`src/rtl/addsub_cla_seq_if.sv`:
```
// Handshake bundle between the operand source and the sequential add/sub unit.
// master: operand producer / result consumer. slave: addsub_cla_seq.
interface addsub_cla_seq_if #(
  parameter int WIDTH = 16
);
  logic             in_valid;
  logic             in_ready;
  logic             m;
  logic             ci;
  logic [WIDTH-1:0] a;
  logic [WIDTH-1:0] b;
  logic             out_valid;
  logic             out_ready;
  logic [WIDTH-1:0] sum;
  logic             cout;
  logic             ovf;
  logic             zero;
  logic             neg;

  modport master (
    output in_valid, m, ci, a, b, out_ready,
    input  in_ready, out_valid, sum, cout, ovf, zero, neg
  );

  modport slave (
    input  in_valid, m, ci, a, b, out_ready,
    output in_ready, out_valid, sum, cout, ovf, zero, neg
  );
endinterface

```
`src/rtl/addsub_cla_seq.sv`:
```
// Sequential two's-complement adder/subtractor. One SLICE-bit carry-lookahead
// group is added per clock; the group carry ripples through carry_q, so an
// operation takes NSLICE = WIDTH/SLICE cycles in RUN.
// WIDTH must be >= 2 and a multiple of SLICE; SLICE must be >= 1.
// Optional build macro: ADDSUB_SATURATE_EN clamps the result to the signed
// limit on overflow (cout unchanged, zero/neg follow the clamped value).
module addsub_cla_seq #(
  parameter int WIDTH = 16,
  parameter int SLICE = 4
) (
  input logic            clk,
  input logic            rst_n,
  addsub_cla_seq_if.slave bus
);

  localparam int NSLICE = WIDTH / SLICE;
  localparam int CW     = (NSLICE > 1) ? $clog2(NSLICE) : 1;
  localparam logic [CW-1:0] LAST = CW'(NSLICE - 1);

  typedef enum logic [1:0] {IDLE, RUN, DONE} state_t;

  state_t           state;
  logic [WIDTH-1:0] a_q;       // latched operand A
  logic [WIDTH-1:0] b_q;       // latched conditioned operand B (~b when subtracting)
  logic [WIDTH-1:0] acc_q;     // slices of the result under construction
  logic [WIDTH-1:0] sum_q;     // last completed result, held between operations
  logic             carry_q;   // carry into the current slice
  logic [CW-1:0]    cnt_q;     // slice index being processed
  logic             in_ready_q;
  logic             out_valid_q;
  logic             cout_q;
  logic             ovf_q;
  logic             zero_q;
  logic             neg_q;

  logic [SLICE:0]   c;         // c[0] = slice carry-in, c[SLICE] = slice carry-out
  logic [SLICE-1:0] s;         // slice sum bits
  logic [WIDTH-1:0] acc_next;  // acc_q with the current slice merged in
  logic [WIDTH-1:0] res;       // final result as it will be presented
  logic             ovf_next;

  // Carry-lookahead for the current slice: each carry is expanded into its
  // full generate/propagate sum-of-products rather than rippled bit by bit.
  // NOTE: every variable written here gets a default first, so no path
  // leaves one unassigned and no latch is inferred.
  always_comb begin : cla
    logic [SLICE-1:0] a_s, b_s, p, g;
    logic             term, prop;
    int               base;
    base = int'(cnt_q) * SLICE;
    a_s  = a_q[base +: SLICE];
    b_s  = b_q[base +: SLICE];
    p    = a_s ^ b_s;
    g    = a_s & b_s;
    c    = '0;
    term = 1'b0;
    prop = 1'b0;
    c[0] = carry_q;
    for (int i = 0; i < SLICE; i++) begin
      term = g[i];
      prop = p[i];
      for (int j = i - 1; j >= 0; j--) begin
        term = term | (prop & g[j]);
        prop = prop & p[j];
      end
      c[i+1] = term | (prop & carry_q);
    end
    s        = p ^ c[SLICE-1:0];
    acc_next = acc_q;
    acc_next[base +: SLICE] = s;
  end

  // Overflow uses the carry into and out of the MSB; for SLICE=1 the carry
  // into the MSB is carry_q itself (c[0]).
  always_comb begin
    ovf_next = c[SLICE] ^ c[SLICE-1];
    res      = acc_next;
`ifdef ADDSUB_SATURATE_EN
    if (ovf_next) begin
      res = a_q[WIDTH-1] ? {1'b1, {(WIDTH-1){1'b0}}} : {1'b0, {(WIDTH-1){1'b1}}};
    end
`endif
  end

  // Control FSM with registered handshake outputs and result/flag registers.
  // NOTE: all state here uses non-blocking assignments so every register
  // samples pre-edge values, independent of statement order.
  always_ff @(posedge clk or negedge rst_n) begin
    if (!rst_n) begin
      state       <= IDLE;
      a_q         <= '0;
      b_q         <= '0;
      acc_q       <= '0;
      sum_q       <= '0;
      carry_q     <= 1'b0;
      cnt_q       <= '0;
      in_ready_q  <= 1'b1;
      out_valid_q <= 1'b0;
      cout_q      <= 1'b0;
      ovf_q       <= 1'b0;
      zero_q      <= 1'b0;
      neg_q       <= 1'b0;
    end else begin
      case (state)
        IDLE: begin
          if (bus.in_valid) begin
            a_q        <= bus.a;
            b_q        <= bus.m ? ~bus.b : bus.b;
            carry_q    <= bus.ci ^ bus.m;
            cnt_q      <= '0;
            in_ready_q <= 1'b0;
            state      <= RUN;
          end
        end
        RUN: begin
          acc_q   <= acc_next;
          carry_q <= c[SLICE];
          cnt_q   <= cnt_q + 1'b1;
          if (cnt_q == LAST) begin
            sum_q       <= res;
            cout_q      <= c[SLICE];
            ovf_q       <= ovf_next;
            zero_q      <= (res == '0);
            neg_q       <= res[WIDTH-1];
            cnt_q       <= '0;
            out_valid_q <= 1'b1;
            state       <= DONE;
          end
        end
        DONE: begin
          if (bus.out_ready) begin
            out_valid_q <= 1'b0;
            in_ready_q  <= 1'b1;
            state       <= IDLE;
          end
        end
        default: state <= IDLE;
      endcase
    end
  end

  assign bus.in_ready  = in_ready_q;
  assign bus.out_valid = out_valid_q;
  assign bus.sum       = sum_q;
  assign bus.cout      = cout_q;
  assign bus.ovf       = ovf_q;
  assign bus.zero      = zero_q;
  assign bus.neg       = neg_q;

endmodule

```
`src/flat_wrapper.sv`:
```
// flat-port wrapper written by rule: the top's interface ports become plain ports
module addsub_cla_seq_flat 
#(
  parameter int WIDTH = 16,
  parameter int SLICE = 4
)
  (clk, rst_n, bus_in_valid, bus_m, bus_ci, bus_a, bus_b, bus_out_ready, bus_in_ready, bus_out_valid, bus_sum, bus_cout, bus_ovf, bus_zero, bus_neg);
  addsub_cla_seq_if #(.WIDTH(WIDTH)) bus_i ();
  input logic clk;
  input logic rst_n;
  input wire logic [$bits(bus_i.in_valid)-1:0] bus_in_valid;
  input wire logic [$bits(bus_i.m)-1:0] bus_m;
  input wire logic [$bits(bus_i.ci)-1:0] bus_ci;
  input wire logic [$bits(bus_i.a)-1:0] bus_a;
  input wire logic [$bits(bus_i.b)-1:0] bus_b;
  input wire logic [$bits(bus_i.out_ready)-1:0] bus_out_ready;
  output wire logic [$bits(bus_i.in_ready)-1:0] bus_in_ready;
  output wire logic [$bits(bus_i.out_valid)-1:0] bus_out_valid;
  output wire logic [$bits(bus_i.sum)-1:0] bus_sum;
  output wire logic [$bits(bus_i.cout)-1:0] bus_cout;
  output wire logic [$bits(bus_i.ovf)-1:0] bus_ovf;
  output wire logic [$bits(bus_i.zero)-1:0] bus_zero;
  output wire logic [$bits(bus_i.neg)-1:0] bus_neg;
  assign bus_i.in_valid = bus_in_valid;
  assign bus_i.m = bus_m;
  assign bus_i.ci = bus_ci;
  assign bus_i.a = bus_a;
  assign bus_i.b = bus_b;
  assign bus_i.out_ready = bus_out_ready;
  assign bus_in_ready = bus_i.in_ready;
  assign bus_out_valid = bus_i.out_valid;
  assign bus_sum = bus_i.sum;
  assign bus_cout = bus_i.cout;
  assign bus_ovf = bus_i.ovf;
  assign bus_zero = bus_i.zero;
  assign bus_neg = bus_i.neg;
  addsub_cla_seq #(.WIDTH(WIDTH), .SLICE(SLICE)) u_core (.clk(clk), .rst_n(rst_n), .bus(bus_i));
endmodule
```
`config.mk`:
```
export PLATFORM = asap7
export DESIGN_NAME = addsub_cla_seq_flat
export DESIGN_NICKNAME = d
export VERILOG_FILES = /design/src/rtl/addsub_cla_seq_if.sv /design/src/rtl/addsub_cla_seq.sv /design/src/flat_wrapper.sv
export SDC_FILE = /design/constraint.sdc
export NUM_CORES = 1
export LEC_CHECK = 0
export BUFFER_PORTS_ARGS = -buffer_cell BUFx2_ASAP7_75t_R
export CORE_AREA = 1 1 15.2 15.4
export CORNER = WC
export CTS_BUF_LIST = BUFx8_ASAP7_75t_R BUFx16f_ASAP7_75t_R
export CTS_CLUSTER_SIZE = 16
export DETAILED_ROUTE_END_ITERATION = 6
export DIE_AREA = 0 0 16.2 16.4
export MAX_ROUTING_LAYER = M5
export PLACE_DENSITY = 0.56
export SETUP_SLACK_MARGIN = 2.0
export SYNTH_ARGS = -nofsm -noshare
export SYNTH_HDL_FRONTEND = slang
export SYNTH_SLANG_ARGS = --single-unit
export TNS_END_PERCENT = 10
```
`constraint.sdc`:
```
# times in ps, capacitances in fF
create_clock -name clk -period 2180 [get_ports clk]
set_clock_uncertainty 10 [all_clocks]
set_input_delay 436 -clock clk [delete_from_list [all_inputs] [get_ports clk]]
set_output_delay 436 -clock clk [all_outputs]
set_load 5 [all_outputs]
```
==> results of run 1 <==
## flip-flops by register name, summed over array words and instances, names as in the netlist
signal,flops
u_core.bus.ovf,1
u_core.acc_q,13
u_core.a_q,16
u_core.state,2
u_core.bus.in_ready,1
u_core.bus.sum,16
u_core.cnt_q,2
u_core.b_q,16
u_core.bus.cout,1
u_core.carry_q,1
u_core.bus.zero,1
u_core.bus.out_valid,1
## layer usage
layer / vias up / routed length (um) / global-route usage, %
M6: 0 / 0 / -
M1: 1440 / - / -
M5: 0 / 44 / 1.88
M4: 39 / 62 / 1.80
M7: - / 0 / -
M2: 2091 / 438 / 11.7
M3: 124 / 514 / 9.89
## report_power, final
| group | leakage [nW] | switching (mW) | internal, mW |
|---|---|---|---|
| logic | 369 | 0.0593 | 0.0511 |
| registers | 178 | 0.0111 | 0.0526 |
| clock network | 33.9 | 0.0104 | 0.0115 |
| total | 581 | 0.0808 | 0.115 |
## critical path, stage by stage (launching register included)
cell	delay, ps
DFFASRHQNx1	167
INVx3	58
OA211x2	75
AO21x1	44
FAx1	37
INVx1	31
FAx1	174
OA211x2	106
AND4x1	28
OA211x2	56
AO31x2	31
## cell type report
class,instances,area share (%)
well taps,106,4.57
clock inverters,6,0.518
inverters,45,2.95
flip-flops and latches,71,39.8
clock buffers,9,2.33
tie cells,71,4.59
multi-input cells,250,38.3
repair buffers,64,6.92
## kinds of logic (layout without fill, tap and decap cells)
logic type                 after synthesis  in the layout  share of synthesized area [%]
and+or+nand+nor                        112            112                           17.3
buffers and inverters                   70            124                           7.57
DFF                                     71             71                           47.1
AOI/OAI and AO/OA                      113            113                           20.9
adders and majority gates                5              5                           1.40
other                                    1             71                         0.0765
xor gates and xnor gates                20             20                           5.63
## cell usage in the layout, fill, tap and decap left out, types with 2 or more instances in the layout
cell type and n:
OA21x2 34, FAx1 2, OR3x1 4, NAND2x1 50, NOR2x1 23, INVx3 2
DFFASRHQNx1 71, INVx1 45, INVx2 4, AO32x1 4, XNOR2x2 8, AOI21x1 12
AND4x1 2, OR2x2 3, OA211x2 16, BUFx2 63, OAI21x1 6, AO21x1 32
AND3x1 12, MAJx2 3, AO21x2 3, AO22x1 2, AND2x2 17, BUFx8 9
TIEHIx1 71, XOR2x2 11
## worst paths after layout
path                                                start                              to  cells past startpoint
min                        u_core.bus.sum[12]$_DFFE_PN0P_  u_core.bus.sum[12]$_DFFE_PN0P_                      1
min in group asynchronous                           rst_n  u_core.bus.sum[10]$_DFFE_PN0P_                      1
min reg2reg                u_core.bus.sum[12]$_DFFE_PN0P_  u_core.bus.sum[12]$_DFFE_PN0P_                      1
max in group asynchronous                           rst_n      u_core.b_q[12]$_DFFE_PN0P_                      2
max                           u_core.cnt_q[0]$_DFFE_PN0P_     u_core.bus.zero$_DFFE_PN0P_                     10
max reg2reg                   u_core.cnt_q[0]$_DFFE_PN0P_     u_core.bus.zero$_DFFE_PN0P_                     10
==> metrics, run 1 <==
status=complete, no violations; post-CTS resize count=0; register area share after synthesis=47.1%; Setup CP Type=reg2reg; PortBufs=59; Placed Area=65.7 um^2; Crit Path Max Fanout=17; post-synth cell types=33; cts hold-fix bufs=0; most common cell in the netlist=DFFASRHQNx1; Cell Rows=53; RSZ-0062 raised after global routing=no; final core occ=33.4%; slew margin rel.=15.5%; Pre-antenna DRT Iters=4; die height=16.4 um; R2R Setup Slk=1353 ps; transition time of the tightest slew-check pin=270 ps; Non-Filler Instances=622; P per Cell Area=2910 nW/um^2; CTS tree=built; clock slew at reported path FFs=23 ps; DR iter-0 viols=79; GRT Resource Usage Total=6.70%; first-pass GRT wire length=1740 um; Design Area, Final=67.6 um^2; Post-synth top flop=DFFASRHQNx1; total global routing overflow=0; P_leak=581 nW; Die ar.=266 um^2; cell accounting for the most synthesized area=DFFASRHQNx1; CP arrival=886 ps; antenna cells=0; Area contributors post-synth=DFFASRHQNx1 47%, NAND2x1 7.6%, OA21x2 6.1%; mapped cell area=57.2 um^2; pin count of the biggest net entering global routing=39; Min Hold Slack=74.1 ps; Cells after Synth=392; Fillers=1,002; H-tree levels=3; drc violations=0; Fin. Hold Viols=0; sequential cell area=26.9 um^2; Via Count=3,694; Initial Utilization=28.2%; critical path startpoint category=flop; Final setup viols=0; die width=16.2 um; clk buf depth=2; Post-synth ARST share=100%; post-CTS setup buffer count=0; Achievable Freq=1.21 GHz; area of the core=202 um^2; crit end category=flop; Via-to-Cell Ratio=5.94; routed length per instance=1.70 um; Num CTS Buffers=9; Max-Cap Viols=0; clk root buf=BUFx8; Routed Antenna Nets=0; Multi-input gate area=25.9 um^2; Syn Area/Cell=0.146 um^2; final worst slack=1353 ps; Final min period=827 ps; I/O pin count=60; DP Worst Slack=1363 ps; top post-synthesis cells by count=71 x DFFASRHQNx1, 50 x NAND2x1, 44 x INVx1; vias in the first global route=3,554; Min-Delay Path Class=reg2reg; Layout area overhead=18.2%; setup TNS=0 ps; final total power=0.197 mW; drt total wl=1060 um; Cells after DPL=607; Tcrit/Tclk final=37.9%; worst skew pair latency=76 ps; Placer Congestion=0.563; Synth Register Bits=71; yosys warns=1; fin nets=552; share of cells above drive strength 1=34.5%; Final Max Slew Viols=0; Yosys top cell area share=47.1%; largest vdd supply drop=0.000718 V; dpl hpwl=801 um; clk sinks=71; CP Data Required Time=2239 ps
Power figures use the tool's default switching activity.
==> inputs of run 2 (changes only) <==
--- a/config.mk
+++ b/config.mk
@@ -5,15 +5,16 @@
 export SDC_FILE = /design/constraint.sdc
 export NUM_CORES = 1
 export LEC_CHECK = 0
+export ABC_AREA = 1
 export BUFFER_PORTS_ARGS = -buffer_cell BUFx2_ASAP7_75t_R
-export CORE_AREA = 1 1 15.2 15.4
+export CORE_AREA = 1 1 15.4 15.6
 export CORNER = WC
 export CTS_BUF_LIST = BUFx8_ASAP7_75t_R BUFx16f_ASAP7_75t_R
 export CTS_CLUSTER_SIZE = 16
 export DETAILED_ROUTE_END_ITERATION = 6
-export DIE_AREA = 0 0 16.2 16.4
+export DIE_AREA = 0 0 16.4 16.6
 export MAX_ROUTING_LAYER = M5
-export PLACE_DENSITY = 0.56
+export PLACE_DENSITY = 0.58
 export SETUP_SLACK_MARGIN = 2.0
 export SYNTH_ARGS = -nofsm -noshare
 export SYNTH_HDL_FRONTEND = slang
==> constraint.sdc (replaced) <==
# times in ps, capacitances in fF
create_clock -name clk -period 740 [get_ports clk]
set_clock_uncertainty 10 [all_clocks]
set_input_delay 148 -clock clk [delete_from_list [all_inputs] [get_ports clk]]
set_output_delay 148 -clock clk [all_outputs]
set_load 5 [all_outputs]
==> run 2 against run 1 <==
Effect of this change: sequential power increased to 2.9 times the previous value; first-iteration DRC count is 110% higher; sequential share of layout area shrank 1.3 points; total power grew to 3.2 times the previous value; synthesized cell count grew 3.3%; clock power rose to 3.0 times the previous value; utilization increased by 1.1 points; critical path depth grew 7; fmax grew 18%.
==> metrics, run 2 <==
status=complete, no violations (unchanged); Cells after Synth=405 (was 392); DP Worst Slack=-8.10 ps (was 1363 ps); crit end category=flop (unchanged); Cells after DPL=637 (was 607); total global routing overflow=0 (unchanged); highest-count cells in the layout ignoring fill and taps=76 x NOR2x1, 72 x DFFASRHQNx1, 72 x TIEHIx1 (was 71 x DFFASRHQNx1, 71 x TIEHIx1, 63 x BUFx2); Die ar.=272 um^2 (was 266 um^2); CP Data Required Time=798 ps (was 2239 ps); antenna cells=0 (unchanged); Yosys top cell area share=46.5% (was 47.1%); transition time of the tightest slew-check pin=203 ps (was 270 ps); Synth Register Bits=72 (was 71); P per Cell Area=8980 nW/um^2 (was 2910 nW/um^2); post-CTS resize count=0 (unchanged); Min Hold Slack=75.7 ps (was 74.1 ps); Num CTS Buffers=9 (unchanged); die height=16.6 um (was 16.4 um); routed length per instance=1.73 um (was 1.70 um); Tcrit/Tclk final=94.9% (was 37.9%); critical path startpoint category=flop (unchanged); Via-to-Cell Ratio=5.78 (was 5.94); pin count of the biggest net entering global routing=53 (was 39); Pre-antenna DRT Iters=3 (was 4); Final min period=702 ps (was 827 ps); I/O pin count=60 (unchanged); Initial Utilization=28.5% (was 28.2%); drc violations=0 (unchanged); most common cell in the netlist=NOR2x1 (was DFFASRHQNx1); Fillers=1,028 (was 1,002); Non-Filler Instances=655 (was 622); top post-synthesis cells by count=76 x NOR2x1, 72 x DFFASRHQNx1, 59 x AO21x1 (was 71 x DFFASRHQNx1, 50 x NAND2x1, 44 x INVx1); Setup CP Type=reg2reg (unchanged); cts hold-fix bufs=0 (unchanged); Design Area, Final=70.8 um^2 (was 67.6 um^2); register area share after synthesis=46.5% (was 47.1%); vias in the first global route=3,789 (was 3,554); clk sinks=72 (was 71); H-tree levels=3 (unchanged); Post-synth ARST share=100% (unchanged); area of the core=206 um^2 (was 202 um^2); final total power=0.636 mW (was 0.197 mW); Min-Delay Path Class=reg2reg (unchanged); Max-Cap Viols=0 (unchanged); Cell Rows=53 (unchanged); setup TNS=0 ps (unchanged); worst skew pair latency=76 ps (about the same); Fin. Hold Viols=0 (unchanged); Post-synth top flop=DFFASRHQNx1 (unchanged); yosys warns=1 (unchanged); drt total wl=1140 um (was 1060 um); Final setup viols=0 (unchanged); share of cells above drive strength 1=28.1% (was 34.5%); post-synth cell types=33 (unchanged); Crit Path Max Fanout=9 (was 17); Routed Antenna Nets=0 (unchanged); cell accounting for the most synthesized area=DFFASRHQNx1 (unchanged); first-pass GRT wire length=1870 um (was 1740 um); Placed Area=68.6 um^2 (was 65.7 um^2); clock slew at reported path FFs=21 ps (was 23 ps); Area contributors post-synth=DFFASRHQNx1 47%, NOR2x1 11%, AO21x1 8.8% (was DFFASRHQNx1 47%, NAND2x1 7.6%, OA21x2 6.1%); P_leak=614 nW (was 581 nW); DR iter-0 viols=163 (was 79); Final Max Slew Viols=0 (unchanged); Via Count=3,789 (was 3,694); Syn Area/Cell=0.145 um^2 (was 0.146 um^2); commonest non-fill, non-tap cell in the layout=NOR2x1; CTS tree=built (unchanged); Achievable Freq=1.42 GHz (was 1.21 GHz); GRT Resource Usage Total=7.02% (was 6.70%); mapped cell area=58.7 um^2 (was 57.2 um^2); clk root buf=BUFx8 (unchanged); final worst slack=38.0 ps (was 1353 ps); dpl hpwl=883 um (was 801 um); largest vdd supply drop=0.00279 V (was 0.000718 V); fin nets=586 (was 552); Placer Congestion=0.611 (was 0.563); CP arrival=760 ps (was 886 ps); RSZ-0062 raised after global routing=no (unchanged); final core occ=34.5% (was 33.4%); slew margin rel.=36.7% (was 15.5%); die width=16.4 um (was 16.2 um); clk buf depth=2 (unchanged); PortBufs=59 (unchanged); Layout area overhead=20.7% (was 18.2%)
-- run 2: cell types whose count changed after synthesis, moves of 6 or more --
cell     before  now
AND3x1       12    4
AO21x1       32   59
AOI21x1      12   18
NAND2x1      50   14
NOR2x1       23   76
OA211x2      16    0
OA21x2       34   11
XNOR2x2       8    2
XOR2x2       11   18
-- run 2: worst max-delay path, cell delays in order (launching register included) --
cell         delay, ps
DFFASRHQNx1         86
BUFx6f              46
INVx8               21
NAND2x2             26
OAI22x1             21
AO221x1             57
FAx1                46
INVx1               35
FAx1                89
INVx1               41
NOR2x1              25
AO21x1              42
NAND3x1             28
NOR3x1              33
OAI21x1             19
NOR2x1              21
NAND3x1             28
OAI21x1             17
-- run 2: final cells by class --
type	count	area [um^2]	area share (%)
Clock buffer	10	1.75	2.47
Multi-Input combinational cell	259	26.8	37.9
Tap cell	106	3.09	4.36
Sequential cell	72	27.3	38.5
Tie cell	72	3.15	4.45
Clock inverter	4	0.190	0.268
Inverter	54	2.57	3.62
Timing Repair Buffer	78	5.96	8.42
-- run 2: repair_timing --
item,4_1_cts,5_1_grt
pin swaps,0,1
setup endpoints to repair,1,1
setup buffers,2,2
endpoints found under the hold margin,0,0
-- run 2: final timing paths --
kind                                                  start                               end  slack (ps)  depth (start not counted)
max                             u_core.cnt_q[1]$_DFFE_PN0P_       u_core.bus.zero$_DFFE_PN0P_          38                         17
min                        u_core.bus.out_valid$_DFFE_PN0P_  u_core.bus.out_valid$_DFFE_PN0P_          76                          1
max reg2reg                     u_core.cnt_q[1]$_DFFE_PN0P_       u_core.bus.zero$_DFFE_PN0P_          38                         17
min reg2reg                u_core.bus.out_valid$_DFFE_PN0P_  u_core.bus.out_valid$_DFFE_PN0P_          76                          1
max in group asynchronous                             rst_n         u_core.a_q[3]$_DFFE_PN0P_         459                          2
min in group asynchronous                             rst_n    u_core.bus.sum[14]$_DFFE_PN0P_          97                          1
-- run 2: routing by layer --
metal,global-route usage (%),wire length (um)
M2,12.2,445
M3,10.5,576
M4,2.16,77
M5,1.53,37
M6,-,0
M7,-,0
-- run 2: cell families (layout without fill, tap and decap cells) --
kind of cell | after synthesis | after routing | synth area share (%)
flip-flops | 72 | 72 | 46.5
AND/OR/NAND/NOR | 126 | 126 | 20.2
buffers and inverters | 73 | 146 | 7.70
other | 1 | 72 | 0.0745
XOR/XNOR | 21 | 21 | 5.76
adder cells (fa/ha/maj) | 2 | 2 | 0.696
AO/OA/AOI/OAI | 110 | 110 | 19.1
-- run 2: power breakdown --
part	switching, mW	internal, mW	total (mW)
logic	0.221	0.165	0.387
registers	0.0307	0.152	0.183
clock network	0.0294	0.0366	0.0661
==> inputs of run 3 (changes only) <==
--- a/config.mk
+++ b/config.mk
@@ -5,14 +5,13 @@
 export SDC_FILE = /design/constraint.sdc
 export NUM_CORES = 1
 export LEC_CHECK = 0
-export ABC_AREA = 1
 export BUFFER_PORTS_ARGS = -buffer_cell BUFx2_ASAP7_75t_R
-export CORE_AREA = 1 1 15.4 15.6
+export CORE_AREA = 1 1 15.2 15.4
 export CORNER = WC
 export CTS_BUF_LIST = BUFx8_ASAP7_75t_R BUFx16f_ASAP7_75t_R
 export CTS_CLUSTER_SIZE = 16
 export DETAILED_ROUTE_END_ITERATION = 6
-export DIE_AREA = 0 0 16.4 16.6
+export DIE_AREA = 0 0 16.2 16.4
 export MAX_ROUTING_LAYER = M5
 export PLACE_DENSITY = 0.58
 export SETUP_SLACK_MARGIN = 2.0
==> run 3 against run 2 <==
Effect of this change: cell area is 3.5% lower; first-iteration DRC count is 43% lower; critical endpoint unchanged; wire length is 5.4% lower; worst setup slack better by 34 ps; global-route usage is 0.23 points lower; critical path depth is 4 lower; fmax is 5.2% higher.
==> metrics, run 3 (synthesized netlist as in run 1, its figures left out) <==
critical path startpoint category=flop (unchanged); setup TNS=0 ps (unchanged); area of the core=202 um^2 (was 206 um^2); total global routing overflow=0 (unchanged); Fillers=1,027 (was 1,028); P_leak=595 nW (was 614 nW); Final Max Slew Viols=0 (unchanged); clk sinks=71 (was 72); drt total wl=1080 um (was 1140 um); worst path cell trace=BUFx6f, NAND2x1, OA211x2, AO21x1, FAx1, INVx1, FAx1, BUFx3, AO21x1, AO21x1, AO32x1, OA211x2, AO31x2 (was BUFx6f, INVx8, NAND2x2, OAI22x1, AO221x1, FAx1, INVx1, FAx1, INVx1, NOR2x1, AO21x1, NAND3x1, NOR3x1, OAI21x1, NOR2x1, NAND3x1, OAI21x1); drc violations=0 (unchanged); Layout area overhead=19.6% (was 20.7%); DR iter-0 viols=93 (was 163); Setup CP Type=reg2reg (unchanged); highest-count cells in the layout ignoring fill and taps=71 x DFFASRHQNx1, 71 x TIEHIx1, 65 x BUFx2 (was 76 x NOR2x1, 72 x DFFASRHQNx1, 72 x TIEHIx1); Max-Cap Viols=0 (unchanged); dpl hpwl=839 um (was 883 um); first-pass GRT wire length=1760 um (was 1870 um); CTS tree=built (unchanged); Die ar.=266 um^2 (was 272 um^2); Crit-path slowest cell=FAx1 (unchanged); Pre-antenna DRT Iters=3 (unchanged); Placer Congestion=0.575 (was 0.611); wl on M2=437 um (was 445 um); Min-Delay Path Class=in2async (was reg2reg); Cell Rows=53 (unchanged); Design Area, Final=68.4 um^2 (was 70.8 um^2); I/O pin count=60 (unchanged); Crit path largest cell delay=95 ps (was 89 ps); sequential cell area=26.9 um^2 (was 27.3 um^2); WP buf/inv=3 (was 4); Multi-input gate area=25.9 um^2 (was 26.8 um^2); H-tree levels=3 (unchanged); largest vdd supply drop=0.00308 V (was 0.00279 V); routed length per instance=1.71 um (was 1.73 um); Fin. Hold Viols=0 (unchanged); GRT Resource Usage Total=6.79% (was 7.02%); Crit path top cell by count=AO21x1; Worst path top cell family by delay=compound AO/OA/AOI/OAI gates (was simple AND/OR/NAND/NOR gates); top routing layer in use=M5 (unchanged); Crit Path Max Fanout=24 (was 9); Via-to-Cell Ratio=5.89 (was 5.78); Routed Antenna Nets=0 (unchanged); pin count of the biggest net entering global routing=49 (was 53); post-CTS resize count=0 (unchanged); worst skew pair latency=75 ps (was 76 ps); M4 wire len=66 um (was 77 um); slew margin rel.=15.9% (was 36.7%); die width=16.2 um (was 16.4 um); status=complete, no violations (unchanged); Final setup viols=0 (unchanged); crit end category=flop (unchanged); Achievable Freq=1.50 GHz (was 1.42 GHz); R2R Setup Slk=72 ps (was 38 ps); clk buf depth=2 (unchanged); P per Cell Area=8730 nW/um^2 (was 8980 nW/um^2); Placed Area=66.1 um^2 (was 68.6 um^2); Num CTS Buffers=9 (unchanged); antenna cells=0 (unchanged); Initial Utilization=28.2% (was 28.5%); clk root buf=BUFx8 (unchanged); die height=16.4 um (was 16.6 um); clock slew at reported path FFs=21 ps (about the same); Final min period=668 ps (was 702 ps); WL M3=536 um (was 576 um); transition time of the tightest slew-check pin=269 ps (was 203 ps); share of cells above drive strength 1=34.6% (was 28.1%); CP arrival=726 ps (was 760 ps); PortBufs=59 (unchanged); Tcrit/Tclk final=90.2% (was 94.9%); Via Count=3,704 (was 3,789); CP Data Required Time=798 ps (about the same); RSZ-0062 raised after global routing=no (unchanged); vias in the first global route=3,595 (was 3,789); fin nets=558 (was 586)
-- run 3: worst paths after layout --
| check | from | to | cells past startpoint |
|---|---|---|---|
| setup / recovery | u_core.cnt_q[1]$_DFFE_PN0P_ | u_core.bus.zero$_DFFE_PN0P_ | 13 |
| max in group asynchronous | rst_n | u_core.b_q[2]$_DFFE_PN0P_ | 2 |
| hold reg to reg | u_core.bus.sum[14]$_DFFE_PN0P_ | u_core.bus.sum[14]$_DFFE_PN0P_ | 1 |
| hold / removal | rst_n | u_core.bus.sum[4]$_DFFE_PN0P_ | 1 |
| min in group clk | u_core.bus.sum[14]$_DFFE_PN0P_ | u_core.bus.sum[14]$_DFFE_PN0P_ | 1 |
| setup reg to reg | u_core.cnt_q[1]$_DFFE_PN0P_ | u_core.bus.zero$_DFFE_PN0P_ | 13 |
-- run 3: final cells by class --
class,instances,share of cell area [%]
well taps,106,4.52
inverters,45,2.92
tie cells,71,4.54
repair buffers,70,7.65
flip-flops and latches,71,39.4
clock buffers,11,2.81
clock inverters,5,0.320
multi-input cells,250,37.9
-- run 3: timing repair --
item	CTS	global route
hold buffers	0	0
setup endpoints to repair	0	1
setup buffers	0	2
-- run 3: through the flow --
stage               setup slack (ps)  util (%)  hold slack, ps  cells  power (mW)
floorplan                       15.3         -            70.5    462       0.480
global placement                22.0      32.6            75.2    611       0.520
detailed placement              14.3      32.6            74.6    611       0.522
CTS                             11.2      33.7            70.2    627       0.592
global route                    48.5      33.8            69.9    629       0.624
finish                          72.4      33.8            69.9    629       0.597
-- run 3: where the power goes --
| group | internal (mW) | total, mW | switching, mW |
|---|---|---|---|
| logic | 0.160 | 0.342 | 0.181 |
| clock network | 0.0402 | 0.0693 | 0.0290 |
| registers | 0.155 | 0.186 | 0.0302 |
| total | 0.356 | 0.597 | 0.240 |
-- run 3: per-layer routing --
metal / track usage, % / up-vias
M5: 1.33 / 0
M2: 11.2 / 2080
M4: 2.38 / 38
M3: 10.5 / 133
M7: - / -
M6: - / 0
M1: - / 1453
